==> src/rtl/complex_pkg.sv <==
// Shared types and defaults for the complex I/Q interleaver.
package complex_pkg;

    // Serializer phase: which half of the current pair goes out next.
    typedef enum logic {
        PH_REAL = 1'b0,
        PH_IMAG = 1'b1
    } phase_t;

    localparam int DEFAULT_DW    = 16;
    localparam int DEFAULT_DEPTH = 4;

    // Width of an occupancy counter able to hold the value DEPTH itself.
    function automatic int level_width(input int depth);
        return $clog2(depth) + 1;
    endfunction

endpackage

==> src/rtl/pair_fifo.sv <==
// Small synchronous FIFO holding whole {re, im} pairs.
// Full/empty come from a registered occupancy count, so pointer equality
// never has to disambiguate the two. Pointers wrap naturally (DEPTH is a
// power of two). Read data is the current head entry, so a pop can use the
// word in the same cycle it is removed.
module pair_fifo
    import complex_pkg::*;
#(
    parameter int W     = 2 * DEFAULT_DW,
    parameter int DEPTH = DEFAULT_DEPTH
) (
    input  logic                       clk,
    input  logic                       rst_n,
    input  logic                       push_i,
    input  logic [W-1:0]               wr_data_i,
    input  logic                       pop_i,
    output logic [W-1:0]               rd_data_o,
    output logic                       full_o,
    output logic                       empty_o,
    output logic [$clog2(DEPTH):0]     level_o
);

    localparam int AW = $clog2(DEPTH);
    localparam int LW = AW + 1;

    logic [W-1:0]  mem_q [DEPTH];
    logic [AW-1:0] wr_ptr_q, wr_ptr_d;
    logic [AW-1:0] rd_ptr_q, rd_ptr_d;
    logic [LW-1:0] count_q,  count_d;

    logic do_push;
    logic do_pop;

    assign full_o    = (count_q == LW'(DEPTH));
    assign empty_o   = (count_q == '0);
    assign level_o   = count_q;
    assign rd_data_o = mem_q[rd_ptr_q];

    // Requests against a full/empty FIFO are ignored rather than corrupting state.
    assign do_push = push_i && !full_o;
    assign do_pop  = pop_i  && !empty_o;

    // Storage array: written only on an accepted push, never reset.
    always_ff @(posedge clk) begin
        if (do_push) begin
            mem_q[wr_ptr_q] <= wr_data_i;
        end
    end

    // Next pointer and occupancy values; simultaneous push and pop leave the count unchanged.
    always_comb begin
        wr_ptr_d = wr_ptr_q;
        rd_ptr_d = rd_ptr_q;
        count_d  = count_q;
        if (do_push) begin
            wr_ptr_d = wr_ptr_q + AW'(1);
        end
        if (do_pop) begin
            rd_ptr_d = rd_ptr_q + AW'(1);
        end
        case ({do_push, do_pop})
            2'b10:   count_d = count_q + LW'(1);
            2'b01:   count_d = count_q - LW'(1);
            default: count_d = count_q;
        endcase
    end

    // Pointer and count registers; reset discards any stored pairs.
    always_ff @(posedge clk or negedge rst_n) begin
        if (!rst_n) begin
            wr_ptr_q <= '0;
            rd_ptr_q <= '0;
            count_q  <= '0;
        end else begin
            wr_ptr_q <= wr_ptr_d;
            rd_ptr_q <= rd_ptr_d;
            count_q  <= count_d;
        end
    end

endmodule

==> src/rtl/complex_interleaver.sv <==
// Turns buffered (re, im) pairs into a single-word stream: real word, then
// imag word on the very next cycle with last_o set. A pair is popped only
// when the serializer is about to emit its real half, so a pair can never be
// split by the FIFO running empty. Output words are registered.
module complex_interleaver
    import complex_pkg::*;
#(
    parameter int DW    = DEFAULT_DW,
    parameter int DEPTH = DEFAULT_DEPTH
) (
    input  logic                    clk,
    input  logic                    rst_n,
    input  logic [DW-1:0]           re_i,
    input  logic [DW-1:0]           im_i,
    input  logic                    valid_i,
    output logic                    ready_o,
    output logic [DW-1:0]           data_o,
    output logic                    valid_o,
    output logic                    last_o,
    output logic [$clog2(DEPTH):0]  level_o
);

    logic [2*DW-1:0] wr_data;
    logic [2*DW-1:0] rd_data;
    logic            fifo_push;
    logic            fifo_pop;
    logic            fifo_full;
    logic            fifo_empty;

    phase_t          phase_q, phase_d;
    logic [DW-1:0]   data_q,  data_d;
    logic [DW-1:0]   imag_q,  imag_d;
    logic            valid_q, valid_d;
    logic            last_q,  last_d;

    // Real half in the upper bits, imag half in the lower bits.
    assign wr_data   = {re_i, im_i};
    // Readiness is purely count based: a pop in progress does not free a slot early.
    assign ready_o   = !fifo_full;
    assign fifo_push = valid_i && ready_o;
    assign fifo_pop  = (phase_q == PH_REAL) && !fifo_empty;

    pair_fifo #(
        .W     (2 * DW),
        .DEPTH (DEPTH)
    ) u_pair_fifo (
        .clk       (clk),
        .rst_n     (rst_n),
        .push_i    (fifo_push),
        .wr_data_i (wr_data),
        .pop_i     (fifo_pop),
        .rd_data_o (rd_data),
        .full_o    (fifo_full),
        .empty_o   (fifo_empty),
        .level_o   (level_o)
    );

    // Serializer next state: emit real and stash imag, then emit imag unconditionally.
    always_comb begin
        phase_d = phase_q;
        data_d  = data_q;
        imag_d  = imag_q;
        valid_d = 1'b0;
        last_d  = 1'b0;
        case (phase_q)
            PH_REAL: begin
                if (!fifo_empty) begin
                    data_d  = rd_data[2*DW-1:DW];
                    imag_d  = rd_data[DW-1:0];
                    valid_d = 1'b1;
                    phase_d = PH_IMAG;
                end
            end
            PH_IMAG: begin
                data_d  = imag_q;
                valid_d = 1'b1;
                last_d  = 1'b1;
                phase_d = PH_REAL;
            end
            default: begin
                phase_d = PH_REAL;
            end
        endcase
    end

    // Phase, held imag word and output registers; reset drops any half-sent pair.
    always_ff @(posedge clk or negedge rst_n) begin
        if (!rst_n) begin
            phase_q <= PH_REAL;
            data_q  <= '0;
            imag_q  <= '0;
            valid_q <= 1'b0;
            last_q  <= 1'b0;
        end else begin
            phase_q <= phase_d;
            data_q  <= data_d;
            imag_q  <= imag_d;
            valid_q <= valid_d;
            last_q  <= last_d;
        end
    end

    assign data_o  = data_q;
    assign valid_o = valid_q;
    assign last_o  = last_q;

endmodule

==> config.mk <==
export PLATFORM = ihp-sg13g2
export DESIGN_NAME = complex_interleaver
export DESIGN_NICKNAME = d
export VERILOG_FILES = /design/src/rtl/complex_pkg.sv /design/src/rtl/pair_fifo.sv /design/src/rtl/complex_interleaver.sv
export SDC_FILE = /design/constraint.sdc
export NUM_CORES = 1
export LEC_CHECK = 0
export BUFFER_PORTS_ARGS = -buffer_cell sg13g2_buf_2
export CAP_MARGIN = 25
export CORE_AREA = 20 20 186 189
export CTS_CLUSTER_DIAMETER = 150
export DETAILED_ROUTE_END_ITERATION = 6
export DIE_AREA = 0 0 206 209
export GPL_TIMING_DRIVEN = 1
export PLACE_DENSITY_LB_ADDON = 0.25
export SLEW_MARGIN = 10
export SYNTH_ARGS = -nofsm -noshare
export SYNTH_HDL_FRONTEND = slang
export SYNTH_SLANG_ARGS = --single-unit
==> constraint.sdc <==
create_clock -name clk -period 0.9 [get_ports clk]
set_input_delay 0.09 -clock clk [delete_from_list [all_inputs] [get_ports clk]]
set_output_delay 0.09 -clock clk [all_outputs]
set_load 0.01 [all_outputs]
## Word-level counts from Yosys, hierarchy flattened

Memories as Yosys holds them, arrays and structs flattened.
Cells that the tools add are included.
W data, S select, Z words.

- Flip-flop bits (word level): 42
- Logic and storage cells: 37
- Memories: 1
- Bits in writable memories: 128
- Output and inout port bits: 22
- Input port bits: 35

Memories:

| name | words | width | read ports | clocked after memory_dff | write ports | RTL line | text |
|---|---|---|---|---|---|---|---|
| u_pair_fifo.mem_q | 4 | 32 | 1 | 0 | 1 | pair_fifo.sv:26 | `logic [W-1:0] mem_q [DEPTH];` |

- Add/sub/neg operators: 4
- Bitwise operators: 2
- Muxes and demuxes: 9
- Reductions and logical operators: 9
- Eq/ne operators: 4

Operator list:

| kind | number |
|---|---|
| $pmux W16 S2 | 1 |
| $mux W16 | 1 |
| $pmux W3 S2 | 1 |
| $add A2 B1 Y2 const B | 2 |
| $logic_and A1 B1 Y1 | 4 |
| $mux W1 | 4 |
| $pmux W1 S2 | 2 |
| $add A3 B1 Y3 const B | 1 |
| $eq A3 B3 Y1 const B | 1 |
| $logic_not A3 Y1 | 1 |
| $sub A3 B1 Y3 const B | 1 |
| $eq A2 B1 Y1 const B | 1 |
| $eq A2 B2 Y1 const B | 1 |
| $logic_not A1 Y1 | 2 |
| $ne A2 B2 Y1 const B | 1 |
| $not A1 Y1 | 2 |
| $reduce_and A2 Y1 | 1 |
| $reduce_bool A2 Y1 | 1 |

## Longest topological paths before layout

Gate-level depths: netlist of the first run.

- Depth after elaboration: 6
- Mapped depth: 7
- Gate-level depth less buffers: 4

## Cells and area by module

From an unflattened synthesis of the first run, not the netlist that was laid out.

- Cells, all modules: 454
- Area, all modules: 13725.9 µm²

By module, submodules not included:

| module | times used | cells each | area an instance (µm²) | seq. area each (µm²) |
|---|---|---|---|---|
| pair_fifo | 1 | 362 | 10997.1 | 6613.5 |
| complex_interleaver | 1 | 92 | 2728.9 | 1714.6 |

## Worst setup path before layout of the first run

No wires, ideal clock.

- Path kind: reg2reg
- From: register u_pair_fifo.count_q[0], in the netlist u_pair_fifo.level_o[0]
- To: memory u_pair_fifo.mem_q[0][0] (netlist bit)
- Cell stages (with the launch flop): 8
- Path buffers: 3
- Clock period less this slack: 1.049 ns
- Required time: 0.782 ns
- Slack: -0.149 ns
- Arrival time: 0.931 ns
- Cells stage by stage: dfrbpq_1 buf_8 nor2_2 a21o_2 or3_1 buf_8 buf_16 mux2_1

- Word-level cells in the longest chain between the ends: 6

Ends and longest elaborated chain:

| what | RTL line | text |
|---|---|---|
| start, declared | pair_fifo.sv:29 | `logic [LW-1:0] count_q, count_d;` |
| start signal, assigned | pair_fifo.sv:77 | `count_q <= count_d;` |
| $eq A3 B3 Y1 * | pair_fifo.sv:34 | `assign full_o = (count_q == LW'(DEPTH));` |
| $logic_not A1 Y1 * | pair_fifo.sv:40, complex_interleaver.sv:39 |  |
| $logic_and A1 B1 Y1 | complex_interleaver.sv:40 | `assign fifo_push = valid_i && ready_o;` |
| $logic_and A1 B1 Y1 * | pair_fifo.sv:40 | `assign do_push = push_i && !full_o;` |
| $mux W1 * | pair_fifo.sv:45 | `if (do_push) begin` |
| $mux W1 (implied by the code) * | pair_fifo.sv:46 | `mem_q[wr_ptr_q] <= wr_data_i;` |
| end, declared | pair_fifo.sv:26 |  |

Every way passes the cells marked *; elsewhere a longest branch is shown, timed or not.

## Worst setup path in the final report of the first run

- From: register u_pair_fifo.count_q[0], in the netlist u_pair_fifo.level_o[0]
- To: register imag_q[1]

- Word-level cells in the longest chain between the ends: 3

Ends and longest elaborated chain:

| what | RTL line | text |
|---|---|---|
| $logic_not A3 Y1 | pair_fifo.sv:35 | `assign empty_o = (count_q == '0);` |
| $not A1 Y1 (no line) | -- |  |
| $reduce_and A2 Y1 (no line) | -- |  |
| end signal, assigned | complex_interleaver.sv:97 | `imag_q <= imag_d;` |
| end, declared | complex_interleaver.sv:32 | `logic [DW-1:0] imag_q, imag_d;` |

Every way passes these cells.
A chain may end at the register's enable or synchronous reset.

==> results of run 1 <==
## synth_stat cells (all sizes together) (2+ instances only)
cell type / n
o21ai: 3
nor2: 3
nor2b: 3
buf: 35
mux4: 32
mux2: 145
a21oi: 3
xor2: 2
dfrbpq: 170
inv: 3
nor3: 2
xnor2: 3
a22oi: 16
nand2: 36
## worst paths after layout
| kind | slack [ns] | to | start |
|---|---|---|---|
| min in group asynchronous | 0.34 | data_o[14]$_DFFE_PN0P_ | rst_n |
| max reg2reg | -0.11 | imag_q[1]$_DFFE_PN0P_ | u_pair_fifo.level_o[0]$_DFFE_PN0P_ |
| min reg2reg | 0.32 | u_pair_fifo.mem_q[2][19]$_DFFE_PP_ | u_pair_fifo.mem_q[2][19]$_DFFE_PP_ |
| max in group asynchronous | 0.21 | u_pair_fifo.level_o[0]$_DFFE_PN0P_ | rst_n |
| max | -0.11 | imag_q[1]$_DFFE_PN0P_ | u_pair_fifo.level_o[0]$_DFFE_PN0P_ |
| min | 0.11 | u_pair_fifo.wr_ptr_q[0]$_DFFE_PN0P_ | valid_i |
## power by group
group	switching (mW)	total, mW	internal, mW
combinational	3.91	11.4	7.47
sequential	1.42	17.1	15.7
clock	2.45	7.76	5.30
total	7.78	36.2	28.4
## per-stage QoR
| stage | total power, mW | cell area [um^2] |
|---|---|---|
| after CTS | 35.5 | 18200 |
| final | 36.2 | 18500 |
| after detailed placement | 26.8 | 15500 |
| after global placement | 26.4 | 15500 |
| after floorplan | 23.8 | 14700 |
| after global routing | 37.6 | 18500 |
## cell type report
type | count | area, um^2
fill | 1147 | 9030
sequential | 170 | 8340
multi-input combinational | 256 | 4620
timing repair buffer | 179 | 3060
clock buffer | 49 | 1500
tie | 128 | 929
clock inverter | 10 | 54.4
inverter | 3 | 16.3
## worst max-delay path: stages (launching register included)
cell	delay, ns
dfrbpq_2	0.19
buf_2	0.08
buf_8	0.08
nor3_2	0.13
nor2_2	0.10
buf_8	0.11
buf_16	0.08
mux2_1	0.14
## flip-flops by register name, indices dropped and copies added (netlist names)
register and flops:
u_pair_fifo.mem_q 128, data_o 16, imag_q 16, u_pair_fifo.level_o 3, u_pair_fifo.rd_ptr_q 2, u_pair_fifo.wr_ptr_q 2
last_o 1, phase_q 1, valid_o 1
## cells by family after synthesis
logic type | Yosys count | share of synthesized area (%)
mux | 177 | 28.3
flops | 170 | 61.2
simple gates | 51 | 3.03
buf+inv | 38 | 5.04
compound gates | 23 | 1.82
xor+xnor | 5 | 0.533
other cells | 1 | 0.0533
## routing by layer
metal / global-route usage, % / share of wire (%) / up-vias
Metal1: - / - / 2397
Metal2: 19.2 / 56 / 2079
Metal3: 11.9 / 43 / 61
Metal4: 0 / 1.4 / 2
Metal5: 0 / 0.15 / -
## repair_timing
item / CTS / global route
setup buffers: 9 / 11
hold buffers: 33 / 0
endpoints found under the setup margin: 162 / 165
pin swaps: 3 / 23
gates resized for setup: 46 / 25
hold endpoints to repair: 130 / 0
==> run summary, run 1 <==
Peak VDD IR: 0.0337 V
IO Count: 57
DR vias: 4,539
Detailed-route DRC error count: 0
N_diodes: 0
CP max FO: 5
Syn Area/Cell: 29.3 um^2
Final nets: 822
Dpl cells: 687
Sequential fraction of the synthesis area: 61.2%
Clk Latency, worst-skew pair: 0.37 ns
Die width: 206 um
Reg2reg path depth: 7
Tap Count: 0
Post-route antenna net violation count: 0
Worst-path clk slew: 0.03 ns
Largest net degree at the start of global routing: 17
Setup violators final: 166
Setup_tns: -11.14 ns
Total leakage power: 757 nW
Share of the synthesized area in the top cell type: 61.2%
Total wire length: 23,900 um
CP required: 1.15 ns
Initial Util: 49.4%
DRT Pass-1 Iters: 4
WL Metal4: 345 um
PD cells: 1960 nW/um^2
Fin crit period: 1.01 ns
WL Metal2: 13,300 um
Netlist cell types: 31
CTS tree: built
Row cnt: 44
Area leader, netlist: dfrbpq_1
Largest cells by area after synthesis: dfrbpq_1 (61%), mux2_1 (19%), mux4_1 (9.0%)
Slew @ Worst Pin: 0.273 ns
Worst clock skew: 0.00865 ns
Metal3 WL post-DR: 10,300 um
Worst Path Arrival: 1.26 ns
Final hold vios: 0
Routed vias/inst: 5.71
Hold WC Path Type: primary input to register
P&R area growth vs syn: 36.0%
Slew Viols, Final: 0
Clock tree sinks: 170
CTS Buf Count: 49
Commonest non-fill, non-tap cell in the layout: dfrbpq_1
H-tree levels: 5
Slew margin rel.: 89.1%
Most frequent cells in the layout: dfrbpq_1 (165), mux2_1 (142), tiehi (128)
Die Height: 209 um
Post-synthesis cell area: 13,600 um^2
Grt ovf: 0
First-pass GRT wire length: 36,900 um
Failing checks: fanout limit, setup timing
Worst hold margin: 0.107 ns
Startpoint Class: register
Die ar.: 43,100 um^2
Hpwl dp: 17,200 um
Status: complete, but fails checks
Vias in the first global route: 5,095
Maxcap violations: 0
Syn Inst Count: 465
Core ar.: 27,500 um^2
Pre-CTS setup slack: -0.199 ns
Setup ws final: -0.115 ns
Share of cells above drive strength 1: 24.2%
Max Clock Freq: 0.986 GHz
Fin crit share: 113%
Wire per inst: 30.1 um
I/O Buffers: 56
Top FF cell, synth: dfrbpq_1
Initial antenna violation count: 0
Clk root buf: buf_8
Crit. End Element: register
Final std cells w/o fill: 795
Total GRT Usage: 7.58%
Flops & latches, synth: 170
Hold path cells: 5
GP Congestion: 0.480
Synth Warn #: 1
RSZ-0062 raised after global routing: true
Util after Layout: 67.2%
Clock Path Buffers: 3
Initial drt markers: 213
WS Path Type: register to register
Pins over their fanout limit: 1
Power figures use the tool's default switching activity.
==> run 2, diff against run 1 <==
==> constraint.sdc (replaced) <==
create_clock -name clk -period 0.9 [get_ports clk]
set_input_delay 0 -clock clk [delete_from_list [all_inputs] [get_ports clk]]
set_output_delay 0 -clock clk [all_outputs]
set_load 0.01 [all_outputs]
==> run 2 against run 1 <==
The run still ends with fanout limit, setup timing unresolved; global-route usage shrank 0.095 points; sequential share of layout area grew 0.36 points; total power shrank 0.88%; count of clock-buffer cells in the layout is the same; die area is the same.
==> run summary, run 2 (synthesis gave the netlist of run 1 again) <==
Share of cells above drive strength 1: 23.8% (-0.35 points)
CTS Buf Count: 49 (unchanged)
Setup_tns: -13.11 ns (-1.97 ns)
Total leakage power: 766 nW (+1.3%)
Pint: 28.2 mW (-0.78%)
Peak VDD IR: 0.0169 V (-50%)
Initial drt markers: 148 (-31%)
Logic pwr share: 30.9% (-0.5 points)
Crit. End Element: register
Final nets: 821 (-0.12%)
Hold WC Path Type: primary input to register
First-pass GRT wire length: 36,500 um (-1.1%)
Largest net degree at the start of global routing: 17 (unchanged)
Hpwl dp: 17,100 um (-0.74%)
R2R Path Start: u_pair_fifo.level_o[0]$_DFFE_PN0P_
Final hold vios: 0 (unchanged)
Status: complete, but fails checks
CP required: 1.16 ns (about the same)
Area after DPL: 15,500 um^2 (about the same)
Worst clock skew: 0.00956 ns (+0.000912 ns)
N_diodes: 0 (unchanged)
Worst-path clk slew: 0.03 ns (about the same)
Critical path's slowest cell: dfrbpq_2
Fin crit period: 1.05 ns (+0.0331 ns)
Hold path start: valid_i
Metal3 WL post-DR: 10,100 um (-1.5%)
WL Metal2: 13,300 um (+0.11%)
CTS tree: built
Row cnt: 44 (unchanged)
P&R area growth vs syn: 34.9%
Startpoint Class: register
Worst Path Arrival: 1.31 ns (+0.05 ns)
Commonest non-fill, non-tap cell in the layout: dfrbpq_1
Die ar.: 43,100 um^2 (unchanged)
Failing checks: fanout limit, setup timing
WS Path Type: register to register
PD cells: 1950 nW/um^2 (about the same)
Total GRT Usage: 7.49% (-0.095 points)
Clock Path Buffers: 3 (unchanged)
Routed vias/inst: 5.64 (-1.1%)
CP Launch Point: u_pair_fifo.level_o[0]$_DFFE_PN0P_
Largest Register: u_pair_fifo.mem_q
Post-route antenna net violation count: 0 (unchanged)
Most frequent cells in the layout: dfrbpq_1 (166), mux2_1 (142), tiehi (128)
Worst stage delay on the critical path: 0.18 ns (about the same)
Slew @ Worst Pin: 0.239 ns (-0.0342 ns)
I/O Buffers: 56 (unchanged)
Total wire length: 23,600 um (-1.3%)
CP max FO: 5 (unchanged)
Clock tree sinks: 170 (unchanged)
Clock share of power: 21.6% (+0.2 points)
Die Height: 209 um (unchanged)
WL Metal4: 214 um (-38%)
Net switching power: 7.68 mW (-1.3%)
Clk Latency, worst-skew pair: 0.38 ns (about the same)
Core ar.: 27,500 um^2 (unchanged)
Fillcell total: 1,127 (-1.7%)
Number of flip-flops under the largest register name: 128 (unchanged)
Sequential share of power: 47.5% (+0.3 points)
Slew Viols, Final: 0 (unchanged)
GP Congestion: 0.481 (about the same)
Setup violators final: 163 (-1.8%)
Pins over their fanout limit: 1 (unchanged)
Clk root buf: buf_8
Pre-CTS setup slack: -0.182 ns (+0.0167 ns)
Grt ovf: 0 (unchanged)
Maxcap violations: 0 (unchanged)
IO Count: 57 (unchanged)
Worst path cell trace: nor2_2 > a21o_2 > or3_1 > buf_8 > buf_1 > mux2_1
Final Instance Area: 18,400 um^2 (-0.81%)
Tap Count: 0 (unchanged)
DRT Pass-1 Iters: 4 (unchanged)
Detailed-route DRC error count: 0 (unchanged)
RSZ-0062 raised after global routing: true
Max Clock Freq: 0.954 GHz (-3.2%)
Initial antenna violation count: 0 (unchanged)
Setup ws final: -0.148 ns (-0.0331 ns)
DR vias: 4,482 (-1.3%)
Initial Util: 49.4% (unchanged)
H-tree levels: 5 (unchanged)
Sw frac: 21.4% (-0.083 points)
Slew margin rel.: 90.5% (+1.4 points)
Vias in the first global route: 5,071 (-0.47%)
Fin crit share: 116% (+3.7 points)
Die width: 206 um (unchanged)
Wire per inst: 29.8 um (-1.2%)
run 2: changes by cell type in the layout (fill, tap and decap cells not counted):
cell	previous run	this run
dfrbpq_2	5	4
buf_8	63	70
dfrbpq_1	165	166
buf_2	65	66
buf_4	7	3
buf_1	23	24
buf_16	37	31
run 2: worst paths after layout:
check | end | slack, ns | cells after the start
worst max-delay path | u_pair_fifo.mem_q[0][9]$_DFFE_PP_ | -0.15 | 6
worst min-delay path | u_pair_fifo.wr_ptr_q[1]$_DFFE_PN0P_ | 0.02 | 6
worst max register to register | u_pair_fifo.mem_q[0][9]$_DFFE_PP_ | -0.15 | 6
worst min register to register | u_pair_fifo.mem_q[2][18]$_DFFE_PP_ | 0.31 | 1
max in group asynchronous | imag_q[12]$_DFFE_PN0P_ | 0.30 | 4
min in group asynchronous | imag_q[8]$_DFFE_PN0P_ | 0.24 | 2
run 2: power groups by stage:
stage | clock, mW | combinational [mW] | sequential [mW]
floorplan | 0 | 7.16 | 16.6
global placement | 0 | 9.43 | 17.0
detailed placement | 0 | 9.59 | 17.1
CTS | 7.79 | 10.9 | 17.1
global route | 8.14 | 11.8 | 17.3
finish | 7.76 | 11.1 | 17.1
run 2: critical path: cells and delay by family (launching register included):
| kind | cells | cell delay (ns) |
|---|---|---|
| muxes | 1 | 0.16 |
| buffers and inverters | 2 | 0.20 |
| and+or+nand+nor | 2 | 0.24 |
| DFF | 1 | 0.18 |
| AOI/OAI and AO/OA | 1 | 0.14 |
run 2: stage by stage:
step | power [mW] | hold WS, ns | cells | util (%)
2_1_floorplan | 23.8 | 0.0970 | 592 | -
6_report | 35.9 | 0.0222 | 794 | 66.7
5_1_grt | 37.3 | 0.0225 | 794 | 66.7
3_3_place_gp | 26.4 | 0.216 | 688 | 56.4
3_5_place_dp | 26.7 | 0.218 | 688 | 56.4
4_1_cts | 35.7 | 0.00534 | 792 | 66.0
run 2: final cells by class:
type | count | area [um^2] | area share [%]
repair buffers | 178 | 2910 | 15.8
tie cells | 128 | 929 | 5.06
multi-input cells | 256 | 4620 | 25.1
inverters | 3 | 16.3 | 0.0889
flip-flops and latches | 170 | 8340 | 45.4
clock buffers | 49 | 1500 | 8.19
clock inverters | 10 | 54.4 | 0.296
run 2: timing repair:
action / in CTS / in global routing
pin swaps: 30 / 6
hold endpoints to repair: 130 / 0
setup buffers: 13 / 4
hold buffers: 33 / 0
endpoints found under the setup margin: 164 / 166
resized for setup: 40 / 20
run 2: metal layers:
metal / global-route usage [%] / part of all wire [%]
Metal3: 11.7 / 43
Metal5: 0 / 0
Metal4: 0.0612 / 0.91
Metal2: 18.9 / 56
